[src/rtl/counter_scheduler_pkg.sv]
// Shared types and width helpers for the counter scheduler slice.
package counter_scheduler_pkg;

  typedef enum logic [1:0] {
    ST_IDLE  = 2'd0,
    ST_COUNT = 2'd1,
    ST_DONE  = 2'd2
  } state_e;

  function automatic int cw_f(input int max_delay);
    return $clog2(max_delay + 1);
  endfunction

  function automatic int idx_w_f(input int num_req);
    return (num_req < 2) ? 1 : $clog2(num_req);
  endfunction

endpackage

[src/rtl/counter_scheduler_if.sv]
// Requester-side bundle of the shared delay counter: requests, delays and status.
interface counter_scheduler_if #(
  parameter int NUM_REQ   = 4,
  parameter int MAX_DELAY = 2000
);
  import counter_scheduler_pkg::*;

  localparam int CW = cw_f(MAX_DELAY);
  localparam int IW = idx_w_f(NUM_REQ);

  logic [NUM_REQ-1:0]    req_i;
  logic [NUM_REQ*CW-1:0] delay_i;
  logic [NUM_REQ-1:0]    grant_o;
  logic [NUM_REQ-1:0]    done_o;
  logic                  busy_o;
  logic [IW-1:0]         active_id_o;
  logic [CW-1:0]         count_o;

  modport master (
    output req_i, delay_i,
    input  grant_o, done_o, busy_o, active_id_o, count_o
  );

  modport slave (
    input  req_i, delay_i,
    output grant_o, done_o, busy_o, active_id_o, count_o
  );

endinterface

[src/rtl/counter_scheduler_rr_arbiter.sv]
// Combinational round-robin picker: first set request at or after ptr, wrapping.
module rr_arbiter
  import counter_scheduler_pkg::*;
#(
  parameter int NUM_REQ = 4,
  parameter int IW      = 2
) (
  input  logic [NUM_REQ-1:0] req,
  input  logic [IW-1:0]      ptr,
  output logic [NUM_REQ-1:0] grant,
  output logic [IW-1:0]      idx,
  output logic               vld
);

  always_comb begin
    int k;
    grant = '0;
    idx   = '0;
    vld   = 1'b0;
    k     = 0;
    for (int i = 0; i < NUM_REQ; i++) begin
      k = (int'(ptr) + i) % NUM_REQ;
      if (!vld && req[IW'(k)]) begin
        vld            = 1'b1;
        idx            = IW'(k);
        grant[IW'(k)]  = 1'b1;
      end
    end
  end

endmodule

[src/rtl/counter_scheduler.sv]
// Time-shares one delay counter among NUM_REQ requesters with round-robin grants
// and a one-cycle done pulse per completed delay.
module counter_scheduler
  import counter_scheduler_pkg::*;
#(
  parameter int NUM_REQ   = 4,
  parameter int MAX_DELAY = 2000
) (
  input  logic               clock_i,
  input  logic               reset_i,
  counter_scheduler_if.slave bus
);

  localparam int CW = cw_f(MAX_DELAY);
  localparam int IW = idx_w_f(NUM_REQ);
  localparam logic [CW-1:0] MAX_D   = CW'(MAX_DELAY);
  localparam logic [IW-1:0] LAST_ID = IW'(NUM_REQ - 1);

  function automatic logic [CW-1:0] clamp_delay(input logic [CW-1:0] v);
    return (v > MAX_D) ? MAX_D : v;
  endfunction

  state_e             state_q, state_nxt;
  logic [IW-1:0]      ptr_q, id_q, arb_idx;
  logic [NUM_REQ-1:0] arb_onehot, grant_q, done_q;
  logic               arb_vld, busy_q;
  logic [CW-1:0]      d_q, count_q, sel_delay;
  logic               load, cnt_inc, cnt_clr, win_req;

  rr_arbiter #(.NUM_REQ(NUM_REQ), .IW(IW)) u_arb (
    .req   (bus.req_i),
    .ptr   (ptr_q),
    .grant (arb_onehot),
    .idx   (arb_idx),
    .vld   (arb_vld)
  );

  always_comb begin
    sel_delay = '0;
    for (int i = 0; i < NUM_REQ; i++) begin
      if (arb_idx == IW'(i)) sel_delay = bus.delay_i[i*CW +: CW];
    end
  end

  // Only the granted requester's level matters once counting has started.
  assign win_req = |(grant_q & bus.req_i);

  always_comb begin
    state_nxt = state_q;
    load      = 1'b0;
    cnt_inc   = 1'b0;
    cnt_clr   = 1'b0;
    case (state_q)
      ST_IDLE: begin
        if (arb_vld) begin
          state_nxt = ST_COUNT;
          load      = 1'b1;
        end
      end
      ST_COUNT: begin
        if (!win_req) begin
          state_nxt = ST_IDLE;
          cnt_clr   = 1'b1;
        end else if (count_q == d_q) begin
          state_nxt = ST_DONE;
        end else begin
          cnt_inc = 1'b1;
        end
      end
      ST_DONE: begin
        state_nxt = ST_IDLE;
        cnt_clr   = 1'b1;
      end
      default: state_nxt = ST_IDLE;
    endcase
  end

  always_ff @(posedge clock_i or posedge reset_i) begin
    if (reset_i) begin
      state_q <= ST_IDLE;
      ptr_q   <= '0;
      id_q    <= '0;
      grant_q <= '0;
      done_q  <= '0;
      busy_q  <= 1'b0;
      d_q     <= '0;
      count_q <= '0;
    end else begin
      state_q <= state_nxt;
      busy_q  <= (state_nxt != ST_IDLE);
      done_q  <= (state_nxt == ST_DONE) ? grant_q : '0;
      if (load) begin
        grant_q <= arb_onehot;
        id_q    <= arb_idx;
        d_q     <= clamp_delay(sel_delay);
        ptr_q   <= (arb_idx == LAST_ID) ? '0 : arb_idx + 1'b1;
      end else if (state_nxt == ST_IDLE) begin
        grant_q <= '0;
        id_q    <= '0;
      end
      if (load || cnt_clr) count_q <= '0;
      else if (cnt_inc)    count_q <= count_q + 1'b1;
    end
  end

  assign bus.grant_o     = grant_q;
  assign bus.done_o      = done_q;
  assign bus.busy_o      = busy_q;
  assign bus.active_id_o = id_q;
  assign bus.count_o     = count_q;

endmodule

[src/flat_wrapper.sv]
// flat-port wrapper written by rule: the top's interface ports become plain ports
module counter_scheduler_flat import counter_scheduler_pkg::*;
#(
  parameter int NUM_REQ   = 4,
  parameter int MAX_DELAY = 2000
)
  (clock_i, reset_i, bus_req_i, bus_delay_i, bus_grant_o, bus_done_o, bus_busy_o, bus_active_id_o, bus_count_o);
  counter_scheduler_if #(.NUM_REQ(NUM_REQ), .MAX_DELAY(MAX_DELAY)) bus_i ();
  input  logic clock_i;
  input  logic reset_i;
  input wire logic [$bits(bus_i.req_i)-1:0] bus_req_i;
  input wire logic [$bits(bus_i.delay_i)-1:0] bus_delay_i;
  output wire logic [$bits(bus_i.grant_o)-1:0] bus_grant_o;
  output wire logic [$bits(bus_i.done_o)-1:0] bus_done_o;
  output wire logic [$bits(bus_i.busy_o)-1:0] bus_busy_o;
  output wire logic [$bits(bus_i.active_id_o)-1:0] bus_active_id_o;
  output wire logic [$bits(bus_i.count_o)-1:0] bus_count_o;
  assign bus_i.req_i = bus_req_i;
  assign bus_i.delay_i = bus_delay_i;
  assign bus_grant_o = bus_i.grant_o;
  assign bus_done_o = bus_i.done_o;
  assign bus_busy_o = bus_i.busy_o;
  assign bus_active_id_o = bus_i.active_id_o;
  assign bus_count_o = bus_i.count_o;
  counter_scheduler #(.NUM_REQ(NUM_REQ), .MAX_DELAY(MAX_DELAY)) u_core (.clock_i(clock_i), .reset_i(reset_i), .bus(bus_i));
endmodule
[config.mk]
export PLATFORM = asap7
export DESIGN_NAME = counter_scheduler_flat
export DESIGN_NICKNAME = d
export VERILOG_FILES = /design/src/rtl/counter_scheduler_pkg.sv /design/src/rtl/counter_scheduler_if.sv /design/src/rtl/counter_scheduler_rr_arbiter.sv /design/src/rtl/counter_scheduler.sv /design/src/flat_wrapper.sv
export SDC_FILE = /design/constraint.sdc
export NUM_CORES = 1
export LEC_CHECK = 0
export ABC_CLOCK_PERIOD_IN_PS = 300
export BUFFER_PORTS_ARGS = -buffer_cell BUFx4_ASAP7_75t_R
export CAP_MARGIN = 20
export CORE_ASPECT_RATIO = 0.7
export CORE_MARGIN = 1
export CORE_UTILIZATION = 36
export CORNER = BC
export CTS_CLUSTER_SIZE = 12
export DETAILED_ROUTE_END_ITERATION = 8
export MAX_ROUTING_LAYER = M5
export PLACE_DENSITY = 0.7
export SLEW_MARGIN = 40
export SYNTH_ARGS = -nofsm -noshare
export SYNTH_HDL_FRONTEND = slang
export SYNTH_HIERARCHICAL = 1
export SYNTH_MINIMUM_KEEP_SIZE = 0
export SYNTH_SLANG_ARGS = --single-unit
export TNS_END_PERCENT = 30
[constraint.sdc]
# times in ps, capacitances in fF
create_clock -name clock_i -period 300 [get_ports clock_i]
set_input_delay 30 -clock clock_i [delete_from_list [all_inputs] [get_ports clock_i]]
set_output_delay 30 -clock clock_i [all_outputs]
set_load 1 [all_outputs]
==> flow_summary_export.csv, run 1 <==
group,metric,value,unit
synthesis,ys.flop_type,"DFFASRHQNx1",
routing,vias,2911,
clocking,worstSkewPairLatency,42,ps
sta,slew_headroom,0.690,
sta,fin_skew,2.74,ps
grt,grt_usage,0.0860,
routing,firstDrtPassIters,2,
routing,wl_m2,378,um
final_layout,nets,453,
floorplan,rows,31,
power_and_ir_drop,power,981,uW
routing,m4_length,89,um
critical_path,critical_path_class,"reg2reg",
critical_path,cp_cell_sequence,"INVx1 -> INVx4 -> NAND2x1 -> AO21x1 -> OA211x2 -> INVx1 -> OA211x2 -> OR4x1 -> OR4x1 -> AO211x2 -> OA211x2",
status,status,"completed",
sta,worst_pin_slew,99.3,ps
sta,maxClockFrequency,3.45,GHz
critical_path,crit_path_max_fanout,11,
grt,overflow,0,
grt,grt_pass1_vias,2718,
routing,initialDrtViolationCount,67,
routing,routed_wl,803,um
routing,ant_nets,0,
clocking,htreeDepth,2,
critical_path,reg2reg_to,"u_core/d_q[1]$_DFFE_PP0P_",
sta,period_share,0.966,
critical_path,rr_worst_depth,11,
grt,grt_pass1_wl,1300,um
final_layout,diodes,0,
critical_path,slowest_stage,"DFFASRHQNx1",
sta,final.min_clock_period,290,ps
floorplan,ios,72,
floorplan,die_x,14.3,um
routing,viasPerCell,6.25,
routing,m3_length,320,um
sta,report.final.slew_viol_count,0,
critical_path,rrSetupSlack,10,ps
sta,worst_hold_slack,9.04,ps
placement,gp_congestion,0.588,
floorplan,initial_core_util,0.373,
sta,setup_viol,0,
grt,grt_max_degree,33,
routing,routed_wire_length_per_instance,1.72,um
final_layout,layout-drive-gt1-share,0.411,
floorplan,fp.dieH,10.6,um
placement,post-dp-hpwl,664,um
floorplan,dieArea,152,um2
routing,drc_errors,0,
clocking,path_clk_slew,16,ps
sta,fin_tns_setup,0,ps
critical_path,required,336,ps
clocking,cts_tree,"built",
sta,hold_viol_final,0,
synthesis,synthArstFlopShare,1.00,
synthesis,ys_warn_count,34,
critical_path,cpMostUsedCell,"OA211x2",
final_layout,final_area,48.7,um2
clocking,hold_buffers,1,
clocking,ctsResizeCount,0,
critical_path,worstReg2RegStart,"u_core/ptr_q[1]$_DFFE_PP0P_",
clocking,clock_path_buffers,2,
clocking,cts_buffers,5,
power_and_ir_drop,p_leak,0.0255,uW
final_layout,fill_cells,544,
critical_path,max_stage_delay,41,ps
synthesis,syn_inst,299,
synthesis,yosysSeqAreaShare,0.366,
critical_path,worstPathArrival,326,ps
placement,dpl-instance-area,47.8,um2
flow_run,maxCapViolCount,0,
floorplan,core_area,103,um2
placement,portBuffers,71,
sta,rsz0062_at_grt,"false",
synthesis,yosys_register_bits,37,
clocking,cts_setup_buffers,0,
worst_hold_path,holdCritPathClass,"in2async",
critical_path,end_kind,"flop",
synthesis,mappedNetlistArea,38.3,um2
clocking,clockRootBuffer,"BUFx4",
critical_path,cp-start-kind,"flop",
synthesis,synth_area_per_cell,0.128,um2
synthesis,yosysUniqueCellTypes,37,
clocking,cts.sinks,37,
final_layout,syn2layout_area_growth,27.2,%
power_and_ir_drop,power_density,20100,nW/um2
power_and_ir_drop,irDropWorstVdd,4.51,mV
## how the worst max path moves through the flow
stage | start | to
finish | u_core/ptr_q[1]$_DFFE_PP0P_ | u_core/d_q[1]$_DFFE_PP0P_
global route | u_core/ptr_q[1]$_DFFE_PP0P_ | u_core/d_q[3]$_DFFE_PP0P_
CTS | u_core/ptr_q[1]$_DFFE_PP0P_ | u_core/d_q[1]$_DFFE_PP0P_
detailed placement | u_core/ptr_q[1]$_DFFE_PP0P_ | u_core/d_q[2]$_DFFE_PP0P_
global placement | u_core/ptr_q[1]$_DFFE_PP0P_ | u_core/d_q[3]$_DFFE_PP0P_
floorplan | u_core/ptr_q[1]$_DFFE_PP0P_ | u_core/d_q[0]$_DFFE_PP0P_
## registers in the layout, indices dropped and copies added, names as in the netlist
| signal | cells |
|---|---|
| u_core/bus.active_id_o | 2 |
| u_core/bus.busy_o | 1 |
| u_core/bus.count_o | 11 |
| u_core/bus.done_o | 4 |
| u_core/bus.grant_o | 4 |
| u_core/d_q | 11 |
| u_core/ptr_q | 2 |
| u_core/state_q | 2 |
## cell usage after synthesis (4+ instances only)
cell	n	share of area
AO21x1	11	0.025
AO22x1	8	0.027
AOI211x1	4	0.018
BUFx2	13	0.025
DFFASRHQNx1	37	0.37
INVx1	64	0.073
NAND2x1	26	0.059
NOR2x1	8	0.018
OA211x2	33	0.10
OA21x2	14	0.037
OAI21x1	12	0.037
OR2x2	5	0.011
OR3x1	9	0.021
OR4x1	7	0.019
XOR2x2	11	0.046
## per-stage QoR
stage	instances	utilization	setup WS, ps
6_report	466	0.474	10.3
5_1_grt	466	0.474	3.65
4_1_cts	466	0.474	11.9
3_5_place_dp	457	0.466	15.2
3_3_place_gp	457	0.466	22.3
2_1_floorplan	336	-	24.8
## power breakdown
part           total (uW)  leakage [uW]  internal [uW]  switching (uW)
clock                 122      0.000625           60.8            61.1
sequential            269       0.00404            228            41.5
combinational         590        0.0208            304             286
## cell usage in the layout, fill, tap and decap left out, drive strengths merged, types with 4 or more instances in the layout
cell	n
AO21	12
AO22	8
AOI211	4
BUF	87
DFFASRHQN	37
INV	66
NAND2	26
NOR2	8
OA21	14
OA211	33
OAI21	12
OR2	5
OR3	12
OR4	9
TIEHI	37
XOR2	11
## area by class of cell
class | instances | area, um2 | share of cell area
clock inverter | 1 | 0.0729 | 0.00150
tie | 39 | 1.71 | 0.0350
timing repair buffer | 80 | 8.08 | 0.166
sequential | 37 | 14.0 | 0.288
inverter | 65 | 2.89 | 0.0593
multi-input combinational | 175 | 19.3 | 0.397
clock buffer | 7 | 0.758 | 0.0156
tap | 62 | 1.81 | 0.0371
## logic make-up (layout without fill, tap and decap cells)
family,count (synthesis),in the layout,synth area share
AOI/OAI and AO/OA,92,92,0.282
buffers and inverters,85,153,0.126
and+or+nand+nor,71,71,0.173
DFF,37,37,0.366
xor gates and xnor gates,12,12,0.0503
other,2,39,0.00229
## layer usage
layer  up-vias  part of all wire  GRT usage
M6           0                 0          -
M5           0             0.019     0.0138
M7           -                 0          -
M4          26              0.11     0.0370
M2        1544              0.47      0.169
M3         177              0.40      0.105
M1        1164                 -          -
## worst max-delay path, delay by kind of cell, from the launching register on
| kind | cells | cell delay, ps |
|---|---|---|
| buffers and inverters | 3 | 51 |
| DFF | 1 | 41 |
| AOI/OAI and AO/OA | 5 | 122 |
| and+or+nand+nor | 3 | 68 |
Note: power is estimated with default switching activity, not from simulation.
==> run 2: changes to the inputs <==
--- a/config.mk
+++ b/config.mk
@@ -5,6 +5,7 @@
 export SDC_FILE = /design/constraint.sdc
 export NUM_CORES = 1
 export LEC_CHECK = 0
+export ABC_AREA = 1
 export ABC_CLOCK_PERIOD_IN_PS = 300
 export BUFFER_PORTS_ARGS = -buffer_cell BUFx4_ASAP7_75t_R
 export CAP_MARGIN = 20
@@ -12,10 +13,11 @@
 export CORE_MARGIN = 1
 export CORE_UTILIZATION = 36
 export CORNER = BC
+export CTS_BUF_LIST = BUFx2_ASAP7_75t_R BUFx4_ASAP7_75t_R BUFx8_ASAP7_75t_R
 export CTS_CLUSTER_SIZE = 12
 export DETAILED_ROUTE_END_ITERATION = 8
 export MAX_ROUTING_LAYER = M5
-export PLACE_DENSITY = 0.7
+export PLACE_DENSITY = 0.68
 export SLEW_MARGIN = 40
 export SYNTH_ARGS = -nofsm -noshare
 export SYNTH_HDL_FRONTEND = slang
==> run 2 against run 1 <==
  * The flow now finishes with violations (setup timing)
  * Area after synthesis is 25% higher
  * Global-route usage is 0.30 points higher
  * Sequential share of layout area is 6.7 points lower
  * Synthesized cell count is 26% higher
  * Critical path depth is 7 higher
  * Fmax is 15% lower
  * Largest cell class unchanged
  * Highest routed layer unchanged
==> flow_summary_export.csv, run 2 <==
group,metric,value,unit
sta,hold_viol_final,0,
critical_path,end_kind,"flop",
routing,viasPerCell,5.86,
sta,worst_pin_slew,119,ps
sta,fin_skew,2.75,ps
critical_path,required,327,ps
clocking,path_clk_slew,18,ps
synthesis,mappedNetlistArea,47.8,um2
sta,timing.final.ws_setup,-42.8,ps
sta,slew_headroom,0.629,
synthesis,synth_top_area_frac,0.293,
sta,report.final.slew_viol_count,0,
sta,final.min_clock_period,343,ps
clocking,cts_tree,"built",
synthesis,ys_warn_count,34,
sta,maxClockFrequency,2.92,GHz
critical_path,cp-start-kind,"flop",
floorplan,initial_core_util,0.369,
floorplan,dieArea,184,um2
synthesis,yosys.cell_count.top_type,"INVx1",
final_layout,fill_cells,662,
routing,ant_nets,0,
placement,post-dp-hpwl,815,um
clocking,worstSkewPairLatency,42,ps
sta,worst_hold_slack,17.2,ps
sta,rsz0062_at_grt,"true",
routing,routed_wire_length_per_instance,1.61,um
sta,fin_tns_setup,-292,ps
final_layout,nets,587,
routing,firstDrtPassIters,3,
final_layout,layout_commonest_cell,"BUFx4",
final_layout,multi_input_area,28.3,um2
clocking,htreeDepth,2,
routing,drc_errors,0,
grt,grt_max_degree,21,
grt,grt_pass1_wl,1640,um
floorplan,fp.dieH,11.6,um
clocking,clockRootBuffer,"BUFx4",
synthesis,synth_area_per_cell,0.127,um2
final_layout,stdcell_count,607,
synthesis,yosys-top-cells-count,"INVx1, OAI21x1, DFFASRHQNx1, NAND2x1, NOR2x1",
synthesis,syn_inst,377,
synthesis,synthArstFlopShare,1.00,
sta,setup_viol,15,
final_layout,syn2layout_area_growth,32.7,%
floorplan,core_area,130,um2
status,status,"finished, violations left",
critical_path,worstPathArrival,370,ps
status,failed_checks,"setup timing",
final_layout,regArea,14.0,um2
final_layout,layout-drive-gt1-share,0.425,
clocking,hold_buffers,0,
clocking,clock_path_buffers,2,
grt,grt_pass1_vias,3567,
routing,routed_wl,978,um
synthesis,synth_top_area_cell,"DFFASRHQNx1",
final_layout,final_cell_mix,"BUFx4, INVx1, BUFx3, OAI21x1",
synthesis,ys.flop_type,"DFFASRHQNx1",
routing,vias,3559,
placement,placed_cells,586,
routing,initialDrtViolationCount,56,
synthesis,yosys_register_bits,37,
floorplan,ios,72,
floorplan,rows,35,
clocking,cts.sinks,37,
synthesis,synth.area.top_cells,"DFFASRHQNx1, OAI21x1, NAND2x1, NOR2x1, AND2x2",
grt,grt_usage,0.0890,
placement,gp_congestion,0.605,
flow_run,maxCapViolCount,0,
worst_hold_path,holdCritPathClass,"in2async",
critical_path,critical_path_class,"reg2reg",
critical_path,crit_path_max_fanout,8,
clocking,cts_buffers,5,
floorplan,die_x,15.8,um
sta,period_share,1.14,
grt,overflow,0,
synthesis,yosysSeqAreaShare,0.293,
final_layout,diodes,0,
placement,portBuffers,71,
synthesis,yosysUniqueCellTypes,34,
==> run 2: worst max-delay path, cell delays in order, from the launching register on <==
cell and delay [ps]:
DFFASRHQNx1 47, INVx2 16, BUFx6f 20, NAND2x2 10, OAI21x1 12, NAND2x1 16
NAND2x1 12, NOR2x1 13, NOR2x1 10, AOI22x1 33, NOR2x1 28, AND2x2 22
OAI21x1 12, INVx1 12, NOR2x1 10, NAND2x1 10, NOR2x1 12, NOR2x2 16
OAI21x1 11
==> run 2: kinds of logic (layout without fill, tap and decap cells) <==
kind of cell	count (synthesis)	after routing	share of synthesized area
and+or+nand+nor	154	154	0.322
other	2	39	0.00183
AOI/OAI and AO/OA	85	85	0.202
DFF	37	37	0.293
buffers and inverters	80	203	0.117
xor gates and xnor gates	19	19	0.0646
==> run 2: through the flow <==
stage | area, um2 | setup slack [ps] | utilization
after floorplan | 49.6 | -19.8 | -
after global placement | 60.9 | -43.2 | 0.470
after detailed placement | 60.9 | -49.7 | 0.470
after CTS | 63.3 | -39.9 | 0.489
after global routing | 63.5 | -55.0 | 0.490
final | 63.5 | -42.8 | 0.490
==> run 2: final cells by class <==
cell class                 instances  area share
tap                               70      0.0322
timing repair buffer             133       0.210
clock buffer                       5     0.00804
inverter                          63      0.0537
clock inverter                     2     0.00207
multi-input combinational        258       0.446
tie                               39      0.0269
sequential                        37       0.221
==> run 2: final timing paths <==
path	endpoint	cells after the start	slack, ps	startpoint
min in group clock_i	u_core/d_q[2]$_DFFE_PP0P_	6	30	bus_delay_i[35]
worst min register to register	u_core/d_q[7]$_DFFE_PP0P_	1	43	u_core/d_q[7]$_DFFE_PP0P_
worst max register to register	u_core/d_q[2]$_DFFE_PP0P_	18	-43	u_core/ptr_q[0]$_DFFE_PP0P_
worst max-delay path	u_core/d_q[2]$_DFFE_PP0P_	18	-43	u_core/ptr_q[0]$_DFFE_PP0P_
worst min-delay path	u_core/bus.done_o[3]$_DFF_PP0_	2	17	reset_i
max in group asynchronous	u_core/d_q[10]$_DFFE_PP0P_	3	209	reset_i
==> run 2: timing repair <==
item | CTS | global route
setup buffers | 13 | 1
setup endpoints to repair | 23 | 21
gates resized for setup | 12 | 3
pin swaps | 22 | 8
==> run 2: routing by layer <==
layer	wire length, um	GRT usage
M2	422	0.169
M3	436	0.126
M4	84	0.0235
M5	35	0.0156
M6	0	-
M7	0	-
Power of run 2 is not shown: default switching activity piles up to over one toggle a cycle in this logic, so the estimate is an artifact.
==> run 3: changes to the inputs <==
--- a/config.mk
+++ b/config.mk
@@ -6,7 +6,7 @@
 export NUM_CORES = 1
 export LEC_CHECK = 0
 export ABC_AREA = 1
-export ABC_CLOCK_PERIOD_IN_PS = 300
+export ABC_CLOCK_PERIOD_IN_PS = 380
 export BUFFER_PORTS_ARGS = -buffer_cell BUFx4_ASAP7_75t_R
 export CAP_MARGIN = 20
 export CORE_ASPECT_RATIO = 0.7
==> constraint.sdc (replaced) <==
# times in ps, capacitances in fF
create_clock -name clock_i -period 380 [get_ports clock_i]
set_input_delay 38 -clock clock_i [delete_from_list [all_inputs] [get_ports clock_i]]
set_output_delay 38 -clock clock_i [all_outputs]
set_load 1 [all_outputs]
==> run 3 against run 2 <==
  * The flow now finishes without violations
  * Die area unchanged
  * Register-to-register slack better by 58 ps
  * Global-route usage down 0.35 points
==> flow_summary_export.csv, run 3 (synthesized netlist as in run 2, its figures left out) <==
group,metric,value,unit
status,status,"completed",
final_layout,layout_commonest_cell,"BUFx4",
clocking,cts.sinks,37,
critical_path,required,408,ps
critical_path,crit_path_max_fanout,16,
clocking,clockRootBuffer,"BUFx4",
routing,firstDrtPassIters,3,
placement,post-dp-hpwl,773,um
sta,maxClockFrequency,2.74,GHz
final_layout,diodes,0,
final_layout,multi_input_area,28.1,um2
sta,slew_headroom,0.686,
floorplan,rows,35,
routing,routed_wire_length_per_instance,1.70,um
grt,grt_max_degree,38,
grt,grt_pass1_vias,3311,
floorplan,core_area,130,um2
routing,vias,3353,
routing,viasPerCell,6.07,
clocking,cts_buffers,5,
sta,report.final.slew_viol_count,0,
routing,ant_nets,0,
routing,routed_wl,936,um
floorplan,fp.dieH,11.6,um
clocking,clock_path_buffers,2,
placement,gp_congestion,0.618,
placement,portBuffers,71,
grt,grt_pass1_wl,1570,um
final_layout,nets,533,
final_layout,layout-drive-gt1-share,0.353,
sta,final.min_clock_period,365,ps
floorplan,initial_core_util,0.369,
grt,grt_usage,0.0855,
sta,hold_viol_final,0,
sta,worst_pin_slew,100,ps
floorplan,ios,72,
final_layout,final_util,0.446,
routing,m4_length,79,um
clocking,path_clk_slew,16,ps
routing,initialDrtViolationCount,31,
final_layout,fill_cells,698,
clocking,worstSkewPairLatency,41,ps
worst_hold_path,holdCritPathClass,"in2async",
clocking,hold_buffers,0,
routing,wl_m2,402,um
final_layout,syn2layout_area_growth,20.9,%
clocking,cts_tree,"built",
clocking,htreeDepth,2,
final_layout,regArea,14.0,um2
grt,overflow,0,
flow_run,maxCapViolCount,0,
sta,rsz0062_at_grt,"false",
critical_path,critical_path_class,"reg2reg",
critical_path,end_kind,"flop",
floorplan,dieArea,184,um2
critical_path,cp-start-kind,"flop",
sta,fin_skew,1.92,ps
sta,period_share,0.960,
floorplan,die_x,15.8,um
final_layout,final_cell_mix,"BUFx4, INVx1, OAI21x1",
critical_path,worstPathArrival,393,ps
routing,drc_errors,0,
routing,m3_length,422,um
sta,setup_viol,0,
==> run 3: path summary, 6_finish.rpt <==
| kind | depth (start not counted) | start | slack [ps] | end |
|---|---|---|---|---|
| max in group asynchronous | 3 | reset_i | 328 | u_core/d_q[2]$_DFFE_PP0P_ |
| min in group clock_i | 3 | bus_delay_i[41] | 24 | u_core/d_q[8]$_DFFE_PP0P_ |
| max reg2reg | 19 | u_core/ptr_q[0]$_DFFE_PP0P_ | 15 | u_core/d_q[2]$_DFFE_PP0P_ |
| min | 3 | reset_i | 22 | u_core/bus.done_o[2]$_DFF_PP0_ |
| min reg2reg | 1 | u_core/ptr_q[1]$_DFFE_PP0P_ | 42 | u_core/ptr_q[1]$_DFFE_PP0P_ |
| max | 19 | u_core/ptr_q[0]$_DFFE_PP0P_ | 15 | u_core/d_q[2]$_DFFE_PP0P_ |
==> run 3: timing repair <==
item	4_1_cts	5_1_grt
setup endpoints to repair	6	6
resized for setup	2	3
setup buffers	0	1
==> run 3: final cells by class <==
| class | count | area share |
|---|---|---|
| clock buffer | 5 | 0.00883 |
| tap | 70 | 0.0353 |
| sequential | 37 | 0.243 |
| tie | 39 | 0.0295 |
| multi-input combinational | 258 | 0.486 |
| inverter | 63 | 0.0578 |
| timing repair buffer | 79 | 0.138 |
| clock inverter | 1 | 0.00101 |
==> run 3: metal layers <==
layer / global-route usage / part of all wire
M6: - / 0
M7: - / 0
M5: 0.0165 / 0.034
M4: 0.0231 / 0.084
M3: 0.120 / 0.45
M2: 0.163 / 0.43
==> run 3: critical path, stage by stage, from the launching register on <==
cell,delay (ps)
DFFASRHQNx1,46
INVx2,16
BUFx3,24
NAND2x1,15
OAI21x1,13
NAND2x1,13
NAND2x1,13
NOR2x1,18
NOR2x1,12
AOI22x1,22
BUFx6f,25
NAND2x2,20
OR2x2,25
OAI21x1,7
NOR2x1,13
NAND2x1,13
INVx1,8
NAND2x1,14
NOR2x2,15
OAI21x1,11
==> run 3: stage by stage <==
stage                     hold slack, ps  TNS, ps  cell area, um2  setup WS, ps  std cells
after floorplan                     38.0        0            49.4          54.0        414
after global placement              39.1        0            57.1          3.43        545
after detailed placement            40.0    -25.2            57.1         -5.15        545
after CTS                           23.2        0            57.7          5.13        551
after global routing                22.3        0            57.8         0.604        552
final                               21.8        0            57.8          15.0        552
Power of run 3 is left out for the same reason.
